File: config.mk
export PLATFORM = ihp-sg13g2
export DESIGN_NAME = sensor_riego
export DESIGN_NICKNAME = d
export VERILOG_FILES = /design/src/rtl/sensor_riego.sv
export SDC_FILE = /design/constraint.sdc
export NUM_CORES = 1
export LEC_CHECK = 0
export BUFFER_PORTS_ARGS = -buffer_cell sg13g2_buf_2
export CORE_MARGIN = 20
export CORE_UTILIZATION = 60
export CTS_CLUSTER_SIZE = 7
export DETAILED_ROUTE_END_ITERATION = 10
export GPL_ROUTABILITY_DRIVEN = 1
export MAX_ROUTING_LAYER = Metal4
export PLACE_DENSITY = 0.93
export REMOVE_ABC_BUFFERS = 1
export SYNTH_ARGS = -nofsm -noshare
export SYNTH_HDL_FRONTEND = slang
export SYNTH_SLANG_ARGS = --single-unit
File: constraint.sdc
create_clock -name clk -period 3.1 [get_ports clk]
set_input_delay 0 -clock clk [delete_from_list [all_inputs] [get_ports clk]]
set_output_delay 0 -clock clk [all_outputs]
set_load 0.05 [all_outputs]
File: src/rtl/sensor_riego.sv
// Irrigation decision controller: periodically collects four soil-humidity samples,
// averages them and requests one pump cycle when the soil is dry, then locks out.
module sensor_riego #(
    parameter int unsigned     MUESTREO_CICLOS = 50_000_000,
    parameter int unsigned     TIMEOUT_CICLOS  = 1_000,
    parameter longint unsigned ESPERA_CICLOS   = 64'd50_000_000 * 64'd300,
    parameter logic [7:0]      UMBRAL          = 8'd51
) (
    input  logic       clk,
    input  logic       rst_n,
    input  logic       MODsensor,
    input  logic [3:0] maceta,
    input  logic [7:0] humedad,
    input  logic       humedad_valid,
    output logic       muestra_req,
    output logic       regar,
    output logic [7:0] humedad_prom,
    output logic       error_sensor
);

    localparam int MUE_W = (MUESTREO_CICLOS > 32'd1) ? $clog2(MUESTREO_CICLOS) : 1;
    localparam int TMO_W = (TIMEOUT_CICLOS > 32'd1) ? $clog2(TIMEOUT_CICLOS) : 1;
    localparam int ESP_W = (ESPERA_CICLOS > 64'd1) ? $clog2(ESPERA_CICLOS) : 1;

    localparam logic [MUE_W-1:0] MUE_FIN = MUE_W'(MUESTREO_CICLOS - 32'd1);
    localparam logic [TMO_W-1:0] TMO_FIN = TMO_W'(TIMEOUT_CICLOS - 32'd1);
    localparam logic [ESP_W-1:0] ESP_FIN = ESP_W'(ESPERA_CICLOS - 64'd1);

    typedef enum logic [2:0] {
        IDLE    = 3'd0,
        PEDIR   = 3'd1,
        ESPERAR = 3'd2,
        EVALUAR = 3'd3,
        BLOQUEO = 3'd4
    } estado_t;

    estado_t          estado_r;
    estado_t          estado_next_s;
    logic [MUE_W-1:0] strobe_cnt_r;
    logic [TMO_W-1:0] timeout_cnt_r;
    logic [ESP_W-1:0] espera_cnt_r;
    logic [9:0]       acc_r;
    logic [1:0]       num_r;
    logic             muestra_req_r;
    logic             regar_r;
    logic [7:0]       humedad_prom_r;
    logic             error_sensor_r;

    logic             acepta_s;
    logic             timeout_s;
    logic             riega_s;
    logic [7:0]       prom_s;
    logic             seco_s;
    logic             maceta_ok_s;

    assign prom_s       = acc_r[9:2];
    assign seco_s       = (prom_s < UMBRAL);
    assign maceta_ok_s  = (maceta >= 4'd1) && (maceta <= 4'd3);

    assign muestra_req  = muestra_req_r;
    assign regar        = regar_r;
    assign humedad_prom = humedad_prom_r;
    assign error_sensor = error_sensor_r;

    // Next-state decode; a disconnected sensor forces IDLE from any state.
    always_comb begin
        estado_next_s = estado_r;
        acepta_s      = 1'b0;
        timeout_s     = 1'b0;
        riega_s       = 1'b0;
        if (!MODsensor) begin
            estado_next_s = IDLE;
        end else begin
            case (estado_r)
                IDLE: begin
                    if (strobe_cnt_r == MUE_FIN) begin
                        estado_next_s = PEDIR;
                    end else begin
                        estado_next_s = IDLE;
                    end
                end
                PEDIR: begin
                    estado_next_s = ESPERAR;
                end
                ESPERAR: begin
                    if (humedad_valid) begin
                        acepta_s = 1'b1;
                        if (num_r == 2'd3) begin
                            estado_next_s = EVALUAR;
                        end else begin
                            estado_next_s = PEDIR;
                        end
                    end else if (timeout_cnt_r == TMO_FIN) begin
                        // the ADC had TIMEOUT_CICLOS cycles to answer and did not
                        timeout_s     = 1'b1;
                        estado_next_s = IDLE;
                    end else begin
                        estado_next_s = ESPERAR;
                    end
                end
                EVALUAR: begin
                    if (seco_s && maceta_ok_s) begin
                        riega_s       = 1'b1;
                        estado_next_s = BLOQUEO;
                    end else begin
                        estado_next_s = IDLE;
                    end
                end
                BLOQUEO: begin
                    if (espera_cnt_r == ESP_FIN) begin
                        estado_next_s = IDLE;
                    end else begin
                        estado_next_s = BLOQUEO;
                    end
                end
                default: begin
                    estado_next_s = IDLE;
                end
            endcase
        end
    end

    // State register.
    always_ff @(posedge clk or negedge rst_n) begin
        if (!rst_n) begin
            estado_r <= IDLE;
        end else begin
            estado_r <= estado_next_s;
        end
    end

    // Per-state cycle counters; each restarts from zero whenever its state is entered.
    always_ff @(posedge clk or negedge rst_n) begin
        if (!rst_n) begin
            strobe_cnt_r  <= {MUE_W{1'b0}};
            timeout_cnt_r <= {TMO_W{1'b0}};
            espera_cnt_r  <= {ESP_W{1'b0}};
        end else begin
            if (MODsensor && (estado_r == IDLE) && (estado_next_s == IDLE)) begin
                strobe_cnt_r <= strobe_cnt_r + MUE_W'(1'b1);
            end else begin
                strobe_cnt_r <= {MUE_W{1'b0}};
            end
            if (MODsensor && (estado_r == ESPERAR) && (estado_next_s == ESPERAR)) begin
                timeout_cnt_r <= timeout_cnt_r + TMO_W'(1'b1);
            end else begin
                timeout_cnt_r <= {TMO_W{1'b0}};
            end
            if (MODsensor && (estado_r == BLOQUEO) && (estado_next_s == BLOQUEO)) begin
                espera_cnt_r <= espera_cnt_r + ESP_W'(1'b1);
            end else begin
                espera_cnt_r <= {ESP_W{1'b0}};
            end
        end
    end

    // Sample accumulation, averaged result and registered handshake outputs.
    always_ff @(posedge clk or negedge rst_n) begin
        if (!rst_n) begin
            acc_r          <= 10'd0;
            num_r          <= 2'd0;
            muestra_req_r  <= 1'b0;
            regar_r        <= 1'b0;
            humedad_prom_r <= 8'd0;
            error_sensor_r <= 1'b0;
        end else begin
            muestra_req_r <= MODsensor && (estado_r == PEDIR);
            regar_r       <= riega_s;
            if (!MODsensor || timeout_s || (estado_r == EVALUAR)) begin
                acc_r <= 10'd0;
                num_r <= 2'd0;
            end else if (acepta_s) begin
                acc_r <= acc_r + {2'b00, humedad};
                num_r <= num_r + 2'd1;
            end else begin
                acc_r <= acc_r;
                num_r <= num_r;
            end
            if (timeout_s) begin
                error_sensor_r <= 1'b1;
            end else if (acepta_s) begin
                error_sensor_r <= 1'b0;
            end else begin
                error_sensor_r <= error_sensor_r;
            end
            if (MODsensor && (estado_r == EVALUAR)) begin
                humedad_prom_r <= prom_s;
            end else begin
                humedad_prom_r <= humedad_prom_r;
            end
        end
    end

endmodule

==> results.cfg, run 1 <==
[run]
max-cap-violations = 0

[sta]
relSlewSlack_pct = 85.3
rsz0062_at_grt = no
clock_skew_ns = 0.00548
worst_slew_pin_slew_ns = 0.370
fanout_violations = 1
max_freq_ghz = 0.500
fin_crit_ns = 2.00
tns_ns = 0
finalMaxSlewViolations = 0
setup_viol = 0
finalHoldViolCount = 0
period_share_pct = 64.6

[power_and_ir_drop]
leakage_nw = 351
power_per_cell_area_nw_per_um2 = 256
peakVddDrop_mv = 3.06

[die]
core-area_um2 = 14100
fp-row-count = 31
initial_core_util_pct = 61.9
dieArea_um2 = 25800
die_h_um = 161
pin_count = 27
tap-cell-count = 0
die_w_um = 161

[worst_setup_path]
startpoint = espera_cnt_r[0]
cp.required_ns = 3.32
critPathMaxFanout = 8
max_stage_delay_ns = 0.38
critPathCaptureType = register
path_class = reg2reg
start_kind = register
r2r-end = espera_cnt_r[28]
r2r_start = espera_cnt_r[0]
crit_slowest_cell = nor4_2
r2r_cells = 8
path_cells = and4_1, nand4_1, nor4_2, and4_1, buf_1, nand4_1, xor2_1, nor2_2
crit_arrival_ns = 2.22
rrSetupSlack_ns = 1.10

[route]
drcViolationCount = 0
wl_metal2_mm = 7.84
finalWirelength_mm = 13.4
first_pass_iters = 4
wl_metal3_mm = 5.13
vias = 3559
route.metal4.wl_um = 475
final_antenna_net_count = 0
drtIter0Drc = 232
via_per_inst = 6.45
wire_per_inst_um = 24.4

[finish]
final_cells = 552
antennaDiodeCount = 0
syn_to_final_growth_pct = 8.30
drive_above_1_share_pct = 8.70
fin_nets = 570

[hold_path]
hp-class = in2reg
hp-start = humedad[3]
min_to = acc_r[3]
whs_path_depth = 4

[logic_synthesis]
synth_common_cells = dfrbpq_1, nor2_1, nand2_1, xnor2_1, xor2_1
yosys-top-cells-area = dfrbpq_1, nor2_1, xnor2_1
syn_avg_cell_area_um2 = 17.5
synth.most_common_cell = dfrbpq_1
syn_inst = 500
synth_top_area_share_pct = 53.8
ys_ff_latch = 96
ys.flop_type = dfrbpq_1
ys_seq_area_share_pct = 53.8
synthesis.area_um2 = 8750
yosysWarnings = 1
synth_top_area_cell = dfrbpq_1
ys_types = 29

[global_routing]
grt_util_all_layers_pct = 10.2
grt_max_degree = 17
grt_pass1_wl_mm = 22.3
grt_pass1_vias = 3646
antenna_found_initial = 0
overflow = 0

[cts]
cts_max_level = 4
postCtsSetupBuffers = 0
cts_tree = done
cts_buffers = 17
clock_latency_ns = 0.34
cts.sinks = 96
cts_root_buf = buf_4
clockBufferDepth = 2
clk_pin_slew_ns = 0.04

[status]
violations = fanout limit
status = finished, violations left

[place]
hpwlAfterDp_mm = 9.70
dp.cells = 527
portBuffers = 26
place.gp.congestion = 0.583
state kept, by name, indices dropped and copies added, names as in the netlist:
signal and flops:
error_sensor 1, num_r 2, muestra_req 1, strobe_cnt_r 26, espera_cnt_r 34, timeout_cnt_r 10, humedad_prom 8, regar 1
acc_r 10, estado_r 3
area by class of cell:
type	instances	area [um2]
Inverter	19	103
Multi-Input combinational cell	359	3710
Clock buffer	17	392
Sequential cell	96	4700
Fill cell	610	4650
Timing Repair Buffer	61	562
kinds of logic after synthesis:
kind of cell	share of synthesized area (%)
buf+inv	3.80
flops	53.8
simple gates	23.4
mux	1.87
compound gates	4.17
xor+xnor	12.9
power by group:
group	switching [W]	total, W	internal [W]
clock	0.000290	0.000679	0.000389
combinational	0.0000379	0.0000598	0.0000219
sequential	0.00000420	0.00168	0.00168
metrics by stage:
step	util, %	hold WS, ns	setup WS, ns	instance area, um2	power, W
after floorplan	-	0.0970	1.45	8520	0.00172
after global placement	63.4	0.207	1.30	8950	0.00175
after detailed placement	63.4	0.200	1.12	8950	0.00175
after CTS	67.1	0.00319	1.11	9470	0.00243
after global routing	67.1	0.00118	0.964	9470	0.00248
final	67.1	0.0136	1.10	9470	0.00242
worst max-delay path: cells and delay by family (launching register included):
family / cells / cell delay [ns]
xor+xnor: 1 / 0.13
buf+inv: 1 / 0.17
flops: 1 / 0.23
simple gates: 6 / 1.35
layout by cell type (no fill, tap or decap), types with 16 or more instances in the layout:
cell	n
nand4_1	16
buf_2	26
inv_1	19
buf_1	27
nand2_1	40
dfrbpq_1	96
nor2_1	93
o21ai_1	18
buf_8	16
xnor2_1	40
xor2_1	38
nand3_1	19
worst max-delay path by stage:
stage	slack [ns]	cells past startpoint	to
after global placement	1.30	8	espera_cnt_r[28]
after CTS	1.11	8	espera_cnt_r[28]
final	1.10	8	espera_cnt_r[28]
after global routing	0.96	7	strobe_cnt_r[22]
after detailed placement	1.12	8	espera_cnt_r[28]
after floorplan	1.45	7	strobe_cnt_r[22]
routing by layer:
layer | part of all wire, % | track usage [%] | vias to the layer above
Metal2 | 58 | 20.6 | 1635
Metal1 | - | - | 1827
Metal4 | 3.5 | 0.176 | 0
Metal3 | 38 | 9.83 | 97
Metal5 | 0 | - | -
what timing repair did:
action                    4_1_cts  5_1_grt
resized for setup               0        0
hold buffers                    8        0
hold endpoints to repair       18        0
Note: power is estimated with default switching activity, not from simulation.
==> run 2, diff against run 1 <==
ABC_AREA = 1   (was default)
clock period = 1.94 ns   (was 3.1 ns; I/O delays follow)
==> run 2 against run 1 <==
Count of clock-buffer cells in the layout is the same. Die area shrank 3.8%. Synthesized cell count rose by 5.8%. Routed wire length is 14% higher. Highest routed layer unchanged. Largest power group unchanged. The run still ends with fanout limit unresolved. Fmax is 5.0% higher. Via count rose by 16%. Synthesized area is 5.0% lower. Core utilization up 4.7 points. Clock skew grew 0.0015 ns.
==> results.cfg, run 2 <==
[status]
status = finished, violations left
violations = fanout limit

[route]
vias = 4128
first_pass_iters = 4
drtIter0Drc = 228
wire_per_inst_um = 24.1
finalWirelength_mm = 15.3
drcViolationCount = 0
final_antenna_net_count = 0
via_per_inst = 6.52

[logic_synthesis]
synth_top_area_cell = dfrbpq_1
ys_types = 29
synthesis.area_um2 = 8310
synth_top_area_share_pct = 56.6
ys.flop_type = dfrbpq_1
synth.most_common_cell = dfrbpq_1
ys_ff_latch = 96
yosys-top-cells-area = dfrbpq_1, nor2_1, nor3_1
syn_inst = 529
ys_seq_area_share_pct = 56.6
synth_common_cells = dfrbpq_1, nor2_1, inv_1
syn_avg_cell_area_um2 = 15.7
yosysWarnings = 1

[die]
die_h_um = 158
pin_count = 27
die_w_um = 158
core-area_um2 = 13300
fp-row-count = 30
initial_core_util_pct = 62.5
dieArea_um2 = 24900
tap-cell-count = 0

[power_and_ir_drop]
p_clk_share_pct = 28.0
power_per_cell_area_nw_per_um2 = 410
swShare_pct = 14.3
leakage_nw = 301
peakVddDrop_mv = 7.35
power_frac_comb_pct = 3.2
seqPwrFrac_pct = 68.8
internal-power_w = 0.00335
p_sw_w = 0.000561

[place]
place.gp.congestion = 0.579
hpwlAfterDp_mm = 10.3
portBuffers = 26
dp_slack_ns = -0.126
dp.cells = 576

[worst_setup_path]
r2r_cells = 15
start_kind = register
path_class = reg2reg
r2r_start = strobe_cnt_r[0]
critPathMaxFanout = 3
cp.required_ns = 2.14
r2r-end = strobe_cnt_r[23]
rrSetupSlack_ns = 0.03
crit_arrival_ns = 2.10
startpoint = strobe_cnt_r[0]
critPathCaptureType = register

[sta]
clock_skew_ns = 0.00698
fin_crit_ns = 1.91
max_freq_ghz = 0.525
relSlewSlack_pct = 87.0
finalMaxSlewViolations = 0
fanout_violations = 1
finalHoldViolCount = 0
period_share_pct = 98.2
whs_ns = 0.0141
worst_slew_pin_slew_ns = 0.327
rsz0062_at_grt = yes
setup_viol = 0
setup_ws_ns = 0.0341

[cts]
cts_root_buf = buf_4
clk_pin_slew_ns = 0.04
clock_latency_ns = 0.34
clockBufferDepth = 2
cts_max_level = 4
cts_buffers = 17
cts.sinks = 96
cts_tree = done

[global_routing]
antenna_found_initial = 0
grt_max_degree = 17
grt_pass1_vias = 3821
grt_util_all_layers_pct = 11.5
overflow = 0
grt_pass1_wl_mm = 23.7

[hold_path]
whs_path_depth = 5
hp-start = humedad[5]
min_to = acc_r[6]
hp-class = in2reg

[finish]
largest_reg_flops = 34
most-common-layout-cells = nor2_1, dfrbpq_1, inv_1
nFillCells = 529
top_regs = espera_cnt_r x34, strobe_cnt_r x26
regMostFlops = espera_cnt_r
final_cells = 633
syn_to_final_growth_pct = 14.8
fin_nets = 651
drive_above_1_share_pct = 13.3
antennaDiodeCount = 0

[run]
max-cap-violations = 0
[run 2: cell families (layout without fill, tap and decap cells)]
kind of cell	after synthesis	after routing	synth area share, %
AO/OA/AOI/OAI	39	39	4.30
XOR/XNOR	10	10	1.75
buffers and inverters	84	188	5.81
flip-flops	96	96	56.6
multiplexers	2	2	0.437
AND/OR/NAND/NOR	298	298	31.1
[run 2: critical path, cell delays in order, from the launching register on]
cell and delay, ns:
dfrbpq_2 0.20, nand2_2 0.06, nor2b_2 0.08, nand2_2 0.07, nor2b_2 0.09, nand2_2 0.08, nor2b_2 0.08, nand2_2 0.06
nor2b_2 0.06, nand4_1 0.17, nor3_2 0.14, nand3_1 0.10, buf_2 0.10, nor3_2 0.14, nand4_1 0.19, a21oi_1 0.14
[run 2: worst max path at each step]
stage | to | slack [ns] | depth (start not counted)
after floorplan | espera_cnt_r[30] | 0.06 | 12
after global placement | strobe_cnt_r[25] | 0.10 | 18
after detailed placement | strobe_cnt_r[25] | -0.13 | 18
after CTS | strobe_cnt_r[21] | 0.02 | 17
after global routing | strobe_cnt_r[23] | -0.10 | 15
final | strobe_cnt_r[23] | 0.03 | 15
[run 2: power by group through the flow]
stage / combinational (W) / clock (W) / sequential [W]
floorplan: 0.0000256 / 0 / 0.00274
global placement: 0.000104 / 0 / 0.00272
detailed placement: 0.000108 / 0 / 0.00272
CTS: 0.000120 / 0.00109 / 0.00269
global route: 0.000133 / 0.00118 / 0.00269
finish: 0.000124 / 0.00110 / 0.00269
[run 2: final cells by class]
type	instances	area (um2)	share of cell area (%)
clock buffers	17	392	4.11
inverters	75	412	4.32
multi-input cells	349	3160	33.1
flip-flops and latches	96	4710	49.4
repair buffers	96	860	9.02
[run 2: timing repair]
action | CTS | global route
resized for setup | 2 | 16
hold endpoints to repair | 14 | 0
setup endpoints to repair | 6 | 19
hold buffers | 12 | 0
setup buffers | 4 | 24
pin swaps | 2 | 25
[run 2: metrics by stage]
stage	total power (W)	util, %	TNS, ns	cell area [um2]
finish	0.00391	71.8	0	9530
detailed placement	0.00283	65.4	-0.346	8690
global route	0.00400	71.8	-0.640	9530
floorplan	0.00277	-	0	8230
CTS	0.00390	70.1	0	9310
global placement	0.00282	65.4	0	8690
[run 2: layer usage]
metal / routed length, um / global-route usage (%) / share of wire (%) / up-vias
Metal1: - / - / - / 1997
Metal2: 8740 / 23.7 / 57 / 1915
Metal3: 5430 / 11.1 / 36 / 216
Metal4: 1110 / 0.0373 / 7.3 / 0
Metal5: 0 / - / 0 / -
==> run 3, diff against run 2 <==
clock period = 2.4 ns   (was 1.94 ns; I/O delays follow)
==> run 3 against run 2 <==
Register-to-register slack improved by 0.20 ns. First-iteration DRC count grew 25%. Largest cell class unchanged. Critical path type unchanged. The run still ends with fanout limit unresolved. Routed wire length is 2.7% lower. Total power fell by 19%. Count of clock-buffer cells in the layout unchanged.
==> results.cfg, run 3 (synthesis gave the netlist of run 2 again) <==
[finish]
multi_input_comb_area_um2 = 3120
drive_above_1_share_pct = 10.9
most-common-layout-cells = dfrbpq_1, nor2_1, inv_1
fin_nets = 624
ff_latch_area_um2 = 4700
final_cells = 606
regMostFlops = espera_cnt_r
antennaDiodeCount = 0
final_common_cell = dfrbpq_1
syn_to_final_growth_pct = 12.0
top_regs = espera_cnt_r x34, strobe_cnt_r x26
nFillCells = 536
largest_reg_flops = 34

[cts]
clk_pin_slew_ns = 0.04
cts_tree = done
clock_latency_ns = 0.34
clockBufferDepth = 2
cts_buffers = 17
cts_root_buf = buf_4
cts.sinks = 96
cts_max_level = 4

[hold_path]
hp-class = in2reg
hp-start = humedad[1]

[status]
status = finished, violations left
violations = fanout limit

[power_and_ir_drop]
leakage_nw = 314
peakVddDrop_mv = 4.05
power_per_cell_area_nw_per_um2 = 340

[sta]
fanout_violations = 1
max_freq_ghz = 0.462
finalHoldViolCount = 0
setup_viol = 0
finalMaxSlewViolations = 0
setup_ws_ns = 0.234
tns_ns = 0
relSlewSlack_pct = 85.3
period_share_pct = 90.3
clock_skew_ns = 0.00508
fin_crit_ns = 2.17
worst_slew_pin_slew_ns = 0.368
rsz0062_at_grt = no
whs_ns = 0.0194

[worst_setup_path]
r2r_cells = 13
r2r-end = espera_cnt_r[30]
crit_end = espera_cnt_r[30]
critPathMaxFanout = 5
rrSetupSlack_ns = 0.23
r2r_start = espera_cnt_r[0]
crit_arrival_ns = 2.38
critPathCaptureType = register
path_class = reg2reg
startpoint = espera_cnt_r[0]
cp.required_ns = 2.61
start_kind = register

[route]
route.metal4.wl_mm = 1.20
finalWirelength_mm = 14.9
via_per_inst = 6.54
wl_metal3_mm = 5.27
first_pass_iters = 4
final_antenna_net_count = 0
vias = 3961
drcViolationCount = 0
wl_metal2_mm = 8.39
wire_per_inst_um = 24.5
drtIter0Drc = 285

[die]
dieArea_um2 = 24900
die_h_um = 158
tap-cell-count = 0
die_w_um = 158
core-area_um2 = 13300
fp-row-count = 30
initial_core_util_pct = 62.5
pin_count = 27

[run]
max-cap-violations = 0

[global_routing]
grt_pass1_vias = 3786
antenna_found_initial = 0
overflow = 0
grt_util_all_layers_pct = 11.7
grt_max_degree = 17
grt_pass1_wl_mm = 23.7

[place]
portBuffers = 26
dp.cells = 572
hpwlAfterDp_mm = 10.2
dp_slack_ns = 0.186
place.gp.congestion = 0.576
run 3: through the flow:
step / area, um2 / utilization (%) / total power, W
2_1_floorplan: 8230 / - / 0.00224
3_3_place_gp: 8660 / 65.2 / 0.00228
3_5_place_dp: 8660 / 65.2 / 0.00229
4_1_cts: 9260 / 69.7 / 0.00317
5_1_grt: 9300 / 70.1 / 0.00324
6_report: 9300 / 70.1 / 0.00316
run 3: layer usage:
layer   vias to the layer above  track usage, %  share of wire (%)
Metal1                     1943               -                  -
Metal2                     1811            23.2                 56
Metal3                      207            11.1                 35
Metal4                        0           0.990                8.1
Metal5                        -               -                  0
run 3: what timing repair did:
item,in CTS,in global routing
setup buffers,0,4
gates resized for setup,0,0
hold buffers,13,0
endpoints found under the hold margin,15,0
setup endpoints to repair,0,10
run 3: worst min-delay path by stage:
| stage | endpoint | slack, ns | cells after the start |
|---|---|---|---|
| 3_3_place_gp | regar | 0.21 | 4 |
| 4_1_cts | acc_r[1] | 0.004 | 5 |
| 6_report | acc_r[1] | 0.02 | 5 |
| 3_5_place_dp | regar | 0.21 | 4 |
| 5_1_grt | acc_r[1] | 0.02 | 5 |
| 2_1_floorplan | acc_r[0] | 0.1 | 0 |
run 3: where the power goes:
group	internal [W]	switching (W)	total, W
clock network	0.000503	0.000382	0.000885
logic	0.0000350	0.0000641	0.0000992
registers	0.00217	0.00000483	0.00218
total	0.00271	0.000451	0.00316
run 3: final cells by class:
class	count	area share (%)
Timing Repair Buffer	69	7.31
Clock buffer	17	4.21
Multi-Input combinational cell	349	33.5
Inverter	75	4.39
Sequential cell	96	50.5
run 3: critical path: stages (launching register included):
cell and delay, ns:
dfrbpq_1 0.22, nand2_2 0.08, nor3_2 0.14, nand4_1 0.29, nor3_2 0.19, nand4_1 0.24, nor3_2 0.18, nand4_1 0.16
buf_4 0.12, nor2_2 0.08, nand2_2 0.10, nor2_1 0.10, nor2_1 0.07, nor3_2 0.07
